## config.mk

```make
export PLATFORM = ihp-sg13g2
export DESIGN_NAME = sid_multi_regs
export DESIGN_NICKNAME = d
export VERILOG_FILES = /design/src/rtl/sid_pkg.sv /design/src/rtl/sid_multi_regs_magic_cfg.sv /design/src/rtl/sid_multi_regs.sv
export SDC_FILE = /design/constraint.sdc
export NUM_CORES = 1
export LEC_CHECK = 0
export BUFFER_PORTS_ARGS = -buffer_cell sg13g2_buf_2
export CORE_MARGIN = 22
export CORE_UTILIZATION = 50
export CTS_CLUSTER_DIAMETER = 150
export DETAILED_ROUTE_END_ITERATION = 8
export PLACE_DENSITY = 0.9
export REMOVE_ABC_BUFFERS = 1
export SYNTH_ARGS = -nofsm -noshare
export SYNTH_HDL_FRONTEND = slang
export SYNTH_HIERARCHICAL = 1
export SYNTH_SLANG_ARGS = --single-unit
```

## constraint.sdc

```tcl
create_clock -name clk -period 1.4 [get_ports clk]
set_input_delay 0.28 -clock clk [delete_from_list [all_inputs] [get_ports clk]]
set_output_delay 0.28 -clock clk [all_outputs]
set_load 0.1 [all_outputs]
```

## src/rtl/sid_pkg.sv

```systemverilog
// Shared types and constants for the multi-SID register front end.
package sid;

  typedef struct packed {
    logic [4:0] addr;
    logic [7:0] data;
    logic       we;
    logic       oe;
    logic       res;
  } bus_i_t;

  // Read-only bytes 0x19..0x1C: potx, poty, osc3, env3
  typedef struct packed {
    logic [3:0][7:0] bytes;
  } reg_o_t;

  typedef struct packed {
    logic [31:0][7:0] bytes;
  } reg_i_t;

  typedef enum logic {
    MOS6581 = 1'b0,
    MOS8580 = 1'b1
  } sid_model_e;

  typedef enum logic [1:0] {
    ADDR_D400 = 2'd0,
    ADDR_D420 = 2'd1,
    ADDR_D500 = 2'd2,
    ADDR_DE00 = 2'd3
  } sid_addr_e;

  typedef struct packed {
    sid_model_e model;
    sid_addr_e  addr;
    logic [7:0] fc_base;
    logic [7:0] fc_offset;
  } cfg_t;

  typedef enum logic [1:0] {
    MAGIC_IDLE     = 2'd0,
    MAGIC_KEY1     = 2'd1,
    MAGIC_UNLOCKED = 2'd2
  } magic_state_e;

  localparam logic [7:0] SID_MAGIC_KEY1     = 8'h52;
  localparam logic [7:0] SID_MAGIC_KEY2     = 8'h44;
  localparam logic [4:0] SID_MAGIC_CMD_ADDR = 5'h1F;
  localparam logic [4:0] SID_MAGIC_KEY_ADDR = 5'h1E;
  localparam logic [4:0] SID_RO_FIRST       = 5'h19;
  localparam logic [4:0] SID_RO_LAST        = 5'h1C;

  localparam cfg_t SID_CFG_RESET = '{
    model:     MOS6581,
    addr:      ADDR_D420,
    fc_base:   8'h00,
    fc_offset: 8'h00
  };

  function automatic logic is_ro_addr(input logic [4:0] a);
    return (a >= SID_RO_FIRST) && (a <= SID_RO_LAST);
  endfunction

endpackage

```

## src/rtl/sid_multi_regs_magic_cfg.sv

```systemverilog
// Per-SID magic-key unlock sequence that updates the SID configuration.
module sid_magic_cfg
  import sid::*;
(
  input  logic       clk,
  input  logic       rst,
  input  logic       bus_res,
  input  logic       wr_en,
  input  logic [4:0] addr,
  input  logic [7:0] data,
  output cfg_t       cfg
);

  magic_state_e state_reg, state_next;
  cfg_t         cfg_reg, cfg_next;

  always_comb begin
    state_next = state_reg;
    cfg_next   = cfg_reg;
    if (wr_en) begin
      case (state_reg)
        MAGIC_IDLE: begin
          if (addr == SID_MAGIC_KEY_ADDR && data == SID_MAGIC_KEY1)
            state_next = MAGIC_KEY1;
        end
        MAGIC_KEY1: begin
          // Any write other than the second key breaks the sequence
          state_next = (addr == SID_MAGIC_KEY_ADDR && data == SID_MAGIC_KEY2)
                       ? MAGIC_UNLOCKED : MAGIC_IDLE;
        end
        MAGIC_UNLOCKED: begin
          if (addr == SID_MAGIC_CMD_ADDR) begin
            state_next = MAGIC_IDLE;
            case (data[7:6])
              2'b00:   cfg_next.model = sid_model_e'(data[0]);
              2'b01:   cfg_next.addr  = sid_addr_e'(data[1:0]);
              default: ;
            endcase
          end
        end
        default: state_next = MAGIC_IDLE;
      endcase
    end
  end

  always_ff @(posedge clk) begin
    if (rst) begin
      state_reg <= MAGIC_IDLE;
      cfg_reg   <= SID_CFG_RESET;
    end else if (bus_res) begin
      state_reg <= MAGIC_IDLE;
    end else begin
      state_reg <= state_next;
      cfg_reg   <= cfg_next;
    end
  end

  assign cfg = cfg_reg;

endmodule

```

## src/rtl/sid_multi_regs.sv

```systemverilog
// Multi-SID register file with floating-bus latch and magic config unlock.
// Optional build macro SID_BUS_DECAY_EN adds the bus latch decay counter.
module sid_multi_regs
  import sid::*;
#(
  parameter int N_SID       = 2,
  parameter int DECAY_TICKS = 2000
) (
  input  logic                   clk,
  input  logic                   rst,
  input  logic                   phi2,
  input  bus_i_t                 bus_i,
  input  logic [N_SID-1:0]       cs,
  input  reg_o_t [N_SID-1:0]     reg_o,
  output reg_i_t [N_SID-1:0]     reg_i,
  output cfg_t   [N_SID-1:0]     cfg,
  output logic   [7:0]           data_o
);

  logic       bus_res;
  logic       wr_any;
  logic       rd_any;
  logic       rd_is_ro;
  logic [4:0] ro_off;
  logic [7:0] rd_ro_byte;
  logic [7:0] rd_data;
  logic [7:0] latch_reg;
  logic [7:0] data_o_reg;
  logic       decay_expire;
  reg_i_t     reg_i_reg [N_SID];

  // Bus reset wins over any access in the same tick; a write wins over a read
  assign bus_res  = phi2 & bus_i.res;
  assign wr_any   = phi2 & ~bus_i.res & bus_i.we & (|cs);
  assign rd_any   = phi2 & ~bus_i.res & bus_i.oe & ~bus_i.we & (|cs);
  assign rd_is_ro = is_ro_addr(bus_i.addr);
  assign ro_off   = bus_i.addr - SID_RO_FIRST;

  always_comb begin
    rd_ro_byte = 8'h00;
    for (int k = N_SID - 1; k >= 0; k--) begin
      if (cs[k]) rd_ro_byte = reg_o[k].bytes[ro_off[1:0]];
    end
  end

  assign rd_data = rd_is_ro ? rd_ro_byte : latch_reg;

`ifdef SID_BUS_DECAY_EN
  localparam int CW = $clog2(DECAY_TICKS + 1);
  logic [CW-1:0] decay_reg;

  always_ff @(posedge clk) begin
    if (rst || bus_res) begin
      decay_reg <= '0;
    end else if (wr_any || rd_any) begin
      decay_reg <= CW'(DECAY_TICKS);
    end else if (phi2 && decay_reg != '0) begin
      decay_reg <= decay_reg - 1'b1;
    end
  end

  assign decay_expire = phi2 & ~bus_res & ~wr_any & ~rd_any & (decay_reg == CW'(1));
`else
  assign decay_expire = 1'b0;
`endif

  always_ff @(posedge clk) begin
    if (rst || bus_res) begin
      latch_reg <= 8'h00;
    end else if (wr_any) begin
      latch_reg <= bus_i.data;
    end else if (rd_any && rd_is_ro) begin
      latch_reg <= rd_ro_byte;
    end else if (decay_expire) begin
      latch_reg <= 8'h00;
    end
  end

  always_ff @(posedge clk) begin
    if (rst) begin
      data_o_reg <= 8'h00;
    end else if (rd_any) begin
      data_o_reg <= rd_data;
    end
  end

  assign data_o = data_o_reg;

  for (genvar gi = 0; gi < N_SID; gi++) begin : g_sid
    always_ff @(posedge clk) begin
      if (rst || bus_res) begin
        reg_i_reg[gi] <= '0;
      end else if (wr_any && cs[gi]) begin
        reg_i_reg[gi].bytes[bus_i.addr] <= bus_i.data;
      end
    end

    assign reg_i[gi] = reg_i_reg[gi];

    sid_magic_cfg u_magic (
      .clk     (clk),
      .rst     (rst),
      .bus_res (bus_res),
      .wr_en   (wr_any & cs[gi]),
      .addr    (bus_i.addr),
      .data    (bus_i.data),
      .cfg     (cfg[gi])
    );
  end

endmodule

```

# After elaboration in Yosys (flattened, before gate mapping)
# Memories as Yosys holds them, arrays and structs flattened.
# Index checks and enable logic that the tools add are counted.
# op_classes
addsub	1
multipliers	0
div_mod_pow	0
order_cmp	5
n_eq_ne	13
shift	0
muxes	536
bitwise	524
n_reduce_logical	20
# op_table
op	n
$mux W1	518
$mux W256	2
$or A1 B1 Y1	512
$mux W8	8
$demux W8 S5	1
$bmux W8 S2	2
$reduce_and A5 Y1	4
$eq A8 B7 Y1 const B	2
$pmux W2 S3	2
$eq A5 B5 Y1 const B	2
$and A1 B1 Y1	9
$logic_and A1 B1 Y1	7
$eq A2 B1 Y1 const B	3
$logic_not A2 Y1	3
$lt A5 B6 Y1 const B	1
$mux W2	3
$reduce_and A3 Y1	2
$ge A5 B1 Y1 const B	1
$ge A5 B5 Y1 const B	1
$le A5 B5 Y1 const B	1
$eq A2 B2 Y1 const B	2
$ne A2 B1 Y1 const B	2
$ne A2 B2 Y1 const B	2
$reduce_or A2 Y1	2
5 further kinds	7
# word_totals
reg_bits	26
latch_bits	0
mem_bits_rw	512
rom_bits	0
inputBits	85
word_cells	1108
n_memories	1
# memory_table
memory	depth	word_bits	read_ports	rd_ports_with_merged_regs	wr	line_no	source
reg_i_reg	2	256	2	0	2	sid_multi_regs.sv:30	reg_i_t reg_i_reg [N_SID];

# Depth between registers and ports, before layout
# Gate-level depths: netlist of the first run.
# logic_depth
ltp_word	9
depth_mapped	10
depth_no_buf	6

# By module
# Netlist of the first run, hierarchy kept.
# by_module_without_submodules
module	n_inst	cells_each	area_each_um2	seq_area_each_um2
sid_multi_regs	1	2580	46108.7	25866.1
sid_magic_cfg	2	56	734.8	244.9

# Worst setup path before layout of the first run
# OpenSTA, ideal clock, no wires.
# synth_timing
kind	input -> register
from	in bus_i[0] in the netlist's numbering
to	reg g_sid[1].u_magic.cfg_reg (netlist bit g_sid[1].u_magic/cfg[16])
setup_ps	122
arrival_time_ps	1244
required_time_ps	1278
path_slack_ps	35
path_stages	7
path_buffers	2
path_cell_list	nand3b_1 buf_4 buf_16 nor2_1 nand4_1 nor4_2 mux2_1
# synth_between
elab_chain_cells	6
word_cells_on_any_way	8
cone_classes	bitwise: 7; reduce/logical: 1
# synth_rtl
item	line_no	source
start, declared	sid_multi_regs.sv:12	input bus_i_t bus_i,
$not A1 Y1	sid_multi_regs.sv:34	assign wr_any = phi2 & ~bus_i.res & bus_i.we & (|cs);
$and A1 B1 Y1 (3 in a row)	sid_multi_regs.sv:34	
$and A1 B1 Y1	sid_multi_regs.sv:104	.wr_en (wr_any & cs[gi]),
$reduce_and A5 Y1 (no line) (*)	n/a	
end signal, assigned	sid_multi_regs_magic_cfg.sv:54	cfg_reg <= cfg_next;
end, declared	sid_multi_regs_magic_cfg.sv:15	cfg_t cfg_reg, cfg_next;
# Every way passes the cells marked *; elsewhere a longest branch is shown, timed or not.
# A chain may end at the register's enable or synchronous reset.

==> results.cfg, run 1 <==
[floorplan]
ios = 643
fp.dieH_microns = 352
core_region_area_sq_mm = 0.0944
initial_core_util_pct = 50.4
taps = 0
rows = 81
dieArea_sq_mm = 0.124
die_w_microns = 352

[global_route]
grt_max_degree = 17
use_metal4_pct = 1.24
grt.busiest_layer = Metal2
grt_usage_pct = 14.1
gr-usage-metal2_pct = 31.9
grt_overflow = 0
first_global_vias = 23200
antenna_found_initial = 0
metal3_usage_pct = 23.9
grt_pass1_wl_microns = 195000

[synth]
synth_cell_types = 33
syn_inst = 2692
syn_area_per_cell_sq_um = 17.7
synth-seq-area-share_pct = 55.4
ys_ff_latch = 538
synth-main-ff-cell = dfrbpq_1
mappedNetlistArea_sq_mm = 0.0476
yosys_warnings = 5

[timing]
slew_headroom_pct = 77.8
slew_viol_final = 0
finalCritPeriodShare_pct = 94.9
fanout_violations = 1
hold_ws_ps = 220
rsz0062_at_grt = false
hold_violations = 0
max_slew.worst_pin.slew_ps = 556
min_period_ps = 1330
skew_ps = 4.00
clock.fmax_ghz = 0.753
setup_viol = 0

[cts]
cts_buffer_depth = 3
htree_levels = 4
root_buffer = buf_16
cts_made_buffers = 85
path_clk_slew_ps = 30
worstSkewPairLatency_ps = 330
cts_tree = built
cts.sinks = 538

[outcome]
violations = fanout limit
outcome = complete, but fails checks

[job]
drv_cap = 0

[cells_and_area]
antennaDiodeCount = 0
final_common_cell = nand2_1
fill_cells = 4186
mostFrequentLayoutCells = nand2_1, buf_2, dfrbpq_1, tiehi, o21ai_1
drive_above_1_share_pct = 26.2
register_area_sq_mm = 0.0264
largest_register_ffs = 512
multi_input_area_sq_mm = 0.0154
final_nets = 4206
area_growth_pct = 29.5
stdcell_count = 4132

[placement]
hpwlAfterDp_microns = 104000
gp_congestion = 0.655
placedCellCount = 4034
io_buffers = 610

[detailed_routing]
drt-initial-drc-count = 1749
drcViolationCount = 0
vias_per_cell = 5.69
vias = 23500
routed_wl_microns = 138000
first_pass_iters = 5
routedWlPerCell_microns = 33.5
postRouteAntennaNets = 0

[setup_path]
cp-start-kind = input pin
end_kind = flip-flop
cp_max_fo = 8
arrival_ps = 1530
path_class = input pin to flip-flop
required_ps = 1600

[worst_hold_path]
min_path_type = input pin to flip-flop

[power_and_ir_drop]
leakagePower_nw = 2570
peakVddDrop_mv = 33.5
cellPowerDensity_mw_per_mm2 = 610
-- final cells by class --
type / count / share of cell area [%]
timing repair buffer: 1103 / 18.2
inverter: 11 / 0.0972
clock buffer: 98 / 7.21
sequential: 538 / 42.8
multi-input combinational: 1812 / 25.0
tie: 570 / 6.71
-- path summary, 6_finish.rpt --
path,to,start,slack [ps],cells past startpoint
setup / recovery,reg_i_reg[0][98],bus_i[0],70,11
hold / removal,reg_i_reg[1][66],bus_i[5],220,3
setup reg to reg,g_sid[0].u_magic/cfg[18],g_sid[0].u_magic/state_reg[0],380,5
hold reg to reg,reg_i_reg[1][213],reg_i_reg[1][213],290,2
-- layer usage --
layer	vias up	routed length (microns)
Metal1	11400	-
Metal2	10900	62900
Metal3	1239	65900
Metal4	60	8700
Metal5	-	934
-- cells in the mapped netlist (4+ instances only) --
master    number  area, sq um
a22oi_1       16          174
buf_1         83          602
buf_16        23         1040
buf_2         22          200
buf_4         90         1310
buf_8        108         2550
dfrbpq_1     538        26400
inv_1         11         59.9
mux2_1        22          399
mux4_1         8          305
nand2_1     1032         7490
nand2_2       40          435
nand2b_1       9         81.6
nand3_1       20          181
nand3b_1      10          127
nand4_1        7         76.2
nor2_1         8         58.1
nor2_2        60          653
nor2b_1       13          118
nor3_1         4         36.3
nor4_1         6         65.3
nor4_2         6          131
o21ai_1      520         4720
or2_1          8         72.6
or4_1         14          203
-- through the flow --
stage	cell area [sq um]	power (W)	TNS (ps)	util [%]	setup WS, ps
2_1_floorplan	46000	0.0216	-4798240	-	-9330
3_3_place_gp	57100	0.0225	-14310	60.6	-130
3_5_place_dp	57200	0.0225	-31880	60.6	-289
4_1_cts	61600	0.0374	0	65.3	62.5
5_1_grt	61600	0.0382	0	65.3	63.4
6_report	61600	0.0376	0	65.3	71.7
-- what timing repair did --
item / 4_1_cts / 5_1_grt
setup buffers: 0 / 0
setup endpoints to repair: 0 / 3
hold buffers: 0 / 0
gates resized for setup: 0 / 1
-- critical path, stage by stage --
cell and delay (ps):
buf_2 70, nand3b_1 110, buf_4 110, buf_4 80, or4_1 220, buf_8 120
nor2_2 90, buf_8 100, buf_2 140, nand2_1 100, o21ai_1 70
-- logic make-up (layout without fill, tap and decap cells) --
family / count (synthesis) / in the layout / share of synthesized area [%]
buf+inv: 337 / 1212 / 12.1
mux: 30 / 30 / 1.48
simple gates: 1244 / 1244 / 20.6
flops: 538 / 538 / 55.4
compound gates: 538 / 538 / 10.3
other cells: 5 / 570 / 0.0763
-- where the power goes --
part	internal, W	switching, W
combinational	0.000454	0.00111
clock	0.0102	0.00499
sequential	0.0208	0.00000876
total	0.0315	0.00611
No activity file was read; power rests on OpenSTA's default activity.
==> run 2: changes to the inputs <==
--- a/config.mk
+++ b/config.mk
@@ -7,10 +7,10 @@
 export LEC_CHECK = 0
 export BUFFER_PORTS_ARGS = -buffer_cell sg13g2_buf_2
 export CORE_MARGIN = 22
-export CORE_UTILIZATION = 50
+export CORE_UTILIZATION = 56
 export CTS_CLUSTER_DIAMETER = 150
 export DETAILED_ROUTE_END_ITERATION = 8
-export PLACE_DENSITY = 0.9
+export PLACE_DENSITY = 0.95
 export REMOVE_ABC_BUFFERS = 1
 export SYNTH_ARGS = -nofsm -noshare
 export SYNTH_HDL_FRONTEND = slang
==> constraint.sdc (replaced) <==
create_clock -name clk -period 1.6 [get_ports clk]
set_input_delay 0.32 -clock clk [delete_from_list [all_inputs] [get_ports clk]]
set_output_delay 0.32 -clock clk [all_outputs]
set_load 0.1 [all_outputs]
==> results.cfg, run 2 (synthesis gave the netlist of run 1 again) <==
[detailed_routing]
vias_per_cell = 6.03
drcViolationCount = 0
routedWlPerCell_microns = 34.0
routed_wl_microns = 140000
vias = 24700
postRouteAntennaNets = 0
first_pass_iters = 5
drt-initial-drc-count = 2628

[cells_and_area]
drive_above_1_share_pct = 24.7
fill_cells = 3265
largest_register_ffs = 512
fin_util_pct = 72.4
multi_input_area_sq_mm = 0.0154
final_common_cell = nand2_1
antennaDiodeCount = 0
register_area_sq_mm = 0.0264
final_nets = 4174
area_growth_pct = 27.3
design_area_sq_mm = 0.0606
mostFrequentLayoutCells = nand2_1, buf_2, dfrbpq_1, tiehi, o21ai_1

[setup_path]
startpoint = bus_i[0]
end_kind = flip-flop
cp-start-kind = input pin
required_ps = 1790
arrival_ps = 1560
path_class = input pin to flip-flop
cp_max_fo = 8
rr_startpoint = g_sid[1].u_magic/state_reg[0]

[floorplan]
ios = 643
dieArea_sq_mm = 0.113
taps = 0
initial_core_util_pct = 56.8
fp.dieH_microns = 335
core_region_area_sq_mm = 0.0837
die_w_microns = 335
rows = 76

[cts]
cts_made_buffers = 85
cts_buffer_depth = 3
root_buffer = buf_16
cts_tree = built
post-cts-setup-buffers = 0
cts_resized = 0
path_clk_slew_ps = 30
holdBufCountCts = 0
htree_levels = 4
worstSkewPairLatency_ps = 320
cts.sinks = 538

[power_and_ir_drop]
cellPowerDensity_mw_per_mm2 = 541
p_total_w = 0.0328
comb_power_share_pct = 4.0
clkPwrFrac_pct = 40.3
intPower_w = 0.0275
leakagePower_nw = 1970
switchingPower_w = 0.00530
peakVddDrop_mv = 15.2
p_sw_share_pct = 16.2
pwr-share-seq_pct = 55.7

[placement]
gp_congestion = 0.642
io_buffers = 610
hpwlAfterDp_microns = 105000
dpl-instance-area_sq_mm = 0.0561

[timing]
rsz0062_at_grt = false
setup_viol = 0
clock.fmax_ghz = 0.730
hold_ws_ps = 229
max_slew.worst_pin.slew_ps = 390
finalCritPeriodShare_pct = 85.6
skew_ps = 5.07
hold_violations = 0
slew_headroom_pct = 84.4
finalSetupTns_ps = 0
fanout_violations = 1
slew_viol_final = 0
min_period_ps = 1370

[global_route]
use_metal4_pct = 2.60
grt_pass1_wl_microns = 197000
gr-usage-metal2_pct = 40.4
metal3_usage_pct = 21.6
grt_overflow = 0
grt_usage_pct = 15.6
grt.busiest_layer = Metal2
antenna_found_initial = 0
first_global_vias = 23200
grt_max_degree = 17

[job]
drv_cap = 0

[worst_hold_path]
min_path_type = input pin to flip-flop
min_from = bus_i[8]

[outcome]
violations = fanout limit
outcome = complete, but fails checks
## run 2: cell count changes in the layout (fill, tap and decap cells not counted), sizes merged
| cell | change |
|---|---|
| buf | -32 |
## run 2: power by group through the flow
stage / logic, W / registers, W / clock network [W]
floorplan: 0.000494 / 0.0184 / 0
global placement: 0.00119 / 0.0184 / 0
detailed placement: 0.00121 / 0.0184 / 0
CTS: 0.00123 / 0.0182 / 0.0131
global route: 0.00139 / 0.0182 / 0.0136
finish: 0.00130 / 0.0182 / 0.0132
## run 2: cell type report
| cell class | count | area share (%) |
|---|---|---|
| Clock buffer | 98 | 7.34 |
| Timing Repair Buffer | 1071 | 16.8 |
| Sequential cell | 538 | 43.5 |
| Tie cell | 570 | 6.83 |
| Multi-Input combinational cell | 1812 | 25.5 |
| Inverter | 11 | 0.0988 |
## run 2: final timing paths
| path | to | slack [ps] | cells after the start |
|---|---|---|---|
| min | reg_i_reg[1][245] | 230 | 3 |
| max reg2reg | g_sid[1].u_magic/cfg[17] | 580 | 4 |
| max | reg_i_reg[0][44] | 230 | 10 |
| min reg2reg | reg_i_reg[1][51] | 290 | 2 |
## run 2: critical path, cell delays in order
cell	delay [ps]
buf_2	70
nand3b_1	120
buf_4	130
buf_1	110
or4_1	220
buf_8	100
nor2_1	180
buf_2	180
nand2_1	80
o21ai_1	50
## run 2: metrics by stage
step	cells	worst slack, ps
after global placement	4001	35.3
after CTS	4100	286
after floorplan	2931	-9170
after global routing	4100	205
after detailed placement	4002	-58.5
final	4100	231
## run 2: layer usage
| metal | routed length [microns] | vias to the layer above | part of all wire, % |
|---|---|---|---|
| Metal1 | - | 11300 | - |
| Metal2 | 69800 | 11700 | 50 |
| Metal3 | 54800 | 1710 | 39 |
| Metal4 | 14900 | 32 | 11 |
| Metal5 | 117 | - | 0.084 |
==> run 3: changes to the inputs <==
--- a/config.mk
+++ b/config.mk
@@ -6,6 +6,7 @@
 export NUM_CORES = 1
 export LEC_CHECK = 0
 export BUFFER_PORTS_ARGS = -buffer_cell sg13g2_buf_2
+export CORE_ASPECT_RATIO = 1.2
 export CORE_MARGIN = 22
 export CORE_UTILIZATION = 56
 export CTS_CLUSTER_DIAMETER = 150
==> constraint.sdc (replaced) <==
create_clock -name clk -period 1.6 [get_ports clk]
set_input_delay 0.08 -clock clk [delete_from_list [all_inputs] [get_ports clk]]
set_output_delay 0.08 -clock clk [all_outputs]
set_load 0.1 [all_outputs]
==> results.cfg, run 3 (synthesis gave the netlist of run 1 again) <==
[placement]
io_buffers = 610
dp_slack_ps = -163
hpwlAfterDp_microns = 102000
gp_congestion = 0.657

[cells_and_area]
multi_input_area_sq_mm = 0.0154
drive_above_1_share_pct = 22.0
final_common_cell = nand2_1
area_growth_pct = 24.0
antennaDiodeCount = 0
fill_cells = 3413
register_area_sq_mm = 0.0264
largest_register_ffs = 512
final_nets = 4088
mostFrequentLayoutCells = nand2_1, buf_2, dfrbpq_1, tiehi, o21ai_1

[global_route]
grt_max_degree = 17
antenna_found_initial = 0
grt_usage_pct = 15.8
grt_pass1_wl_microns = 201000
grt_overflow = 0
first_global_vias = 23200

[setup_path]
path_cells = buf_2 -> nand3b_1 -> buf_1 -> or4_1 -> buf_2 -> nor2_2 -> buf_1 -> nand2_1 -> o21ai_1
required_ps = 1780
end_kind = flip-flop
startpoint = bus_i[0]
cp-start-kind = input pin
slowest_delay_ps = 320
path_class = input pin to flip-flop
arrival_ps = 1630
path_delay_family = simple AND/OR/NAND/NOR gates
crit_slowest_cell = nand3b_1
cp_max_fo = 8
cp_num_buf_inv = 4
rr_startpoint = g_sid[0].u_magic/state_reg[0]

[timing]
hold_violations = 0
setup_viol = 0
rsz0062_at_grt = false
clock.fmax_ghz = 0.688
slew_viol_final = 0
skew_ps = 1.64
slew_headroom_pct = 80.0
max_slew.worst_pin.slew_ps = 502
fanout_violations = 1
fin_ws_ps = 146
min_period_ps = 1450
finalCritPeriodShare_pct = 90.9
hold_ws_ps = 59.3

[worst_hold_path]
min_path_type = input pin to flip-flop
min_from = bus_i[3]

[power_and_ir_drop]
clkPwrFrac_pct = 40.5
peakVddDrop_mv = 18.3
p_sw_share_pct = 16.3
comb_power_share_pct = 3.8
cellPowerDensity_mw_per_mm2 = 555
leakagePower_nw = 2080
intPower_w = 0.0274
pwr-share-seq_pct = 55.8
switchingPower_w = 0.00533
p_total_w = 0.0327

[detailed_routing]
wl_metal2_microns = 67400
routedWlPerCell_microns = 35.2
vias_per_cell = 6.13
routed-wl-metal4_microns = 13400
drt-initial-drc-count = 2331
wl_metal3_microns = 59900
first_pass_iters = 5
routed_wl_microns = 141000
vias = 24600
drcViolationCount = 0
postRouteAntennaNets = 0

[floorplan]
initial_core_util_pct = 56.3
die_w_microns = 310
rows = 84
fp.dieH_microns = 363
core_region_area_sq_mm = 0.0844
dieArea_sq_mm = 0.113
taps = 0
ios = 643

[job]
drv_cap = 0

[cts]
cts_buffer_depth = 3
cts.sinks = 538
cts_made_buffers = 85
root_buffer = buf_16
cts_tree = built
post-cts-setup-buffers = 0
htree_levels = 4
path_clk_slew_ps = 30
worstSkewPairLatency_ps = 320

[outcome]
violations = fanout limit
outcome = complete, but fails checks
-- run 3: cell types whose count changed in the layout (fill, tap and decap cells not counted) --
cell,change
buf_8,-46
buf_4,-16
dlygate4sd3_1,+1
buf_2,-67
buf_1,+42
-- run 3: path summary, 6_finish.rpt --
path	endpoint	slack, ps	cells past startpoint
setup / recovery	reg_i_reg[0][81]	150	9
setup reg to reg	g_sid[0].u_magic/cfg[17]	580	4
hold / removal	reg_i_reg[1][64]	60	3
hold reg to reg	reg_i_reg[1][224]	290	2
-- run 3: power by group through the flow --
| stage | Combinational [W] | Sequential [W] | Clock (W) |
|---|---|---|---|
| 6_report | 0.00123 | 0.0182 | 0.0132 |
| 5_1_grt | 0.00132 | 0.0182 | 0.0137 |
| 4_1_cts | 0.00115 | 0.0182 | 0.0132 |
| 3_5_place_dp | 0.00113 | 0.0184 | 0 |
| 3_3_place_gp | 0.00112 | 0.0184 | 0 |
| 2_1_floorplan | 0.000494 | 0.0184 | 0 |
-- run 3: worst register-to-register path, stage by stage, from the launching register on --
cell and delay (ps):
dfrbpq_1 190, inv_1 70, nand4_1 200, nor4_2 240
mux2_1 210
-- run 3: timing repair --
action / in CTS / in global routing
gates resized for setup: 0 / 0
hold endpoints to repair: 1 / 0
hold buffers: 1 / 0
-- run 3: area by class of cell --
cell class                      instances  share of cell area (%)
Clock buffer                           98                    7.54
Sequential cell                       538                    44.7
Tie cell                              570                    7.01
Inverter                               11                   0.102
Timing Repair Buffer                  985                    14.5
Multi-Input combinational cell       1812                    26.2
-- run 3: routing by layer --
metal | vias up | global-route usage (%) | share of wire [%]
Metal5 | - | 0 | 0.30
Metal4 | 49 | 1.74 | 9.5
Metal2 | 11600 | 40.2 | 48
Metal3 | 1835 | 23.5 | 42
Metal1 | 11100 | - | -
-- run 3: metrics by stage --
step / cells / TNS (ps) / utilization [%] / instance area [sq um]
after global placement: 3914 / -2530 / 64.6 / 54500
after global routing: 4014 / 0 / 69.9 / 59000
final: 4014 / 0 / 69.9 / 59000
after floorplan: 2931 / -4589370 / - / 46000
after detailed placement: 3915 / -8480 / 64.6 / 54500
after CTS: 4014 / 0 / 69.9 / 59000
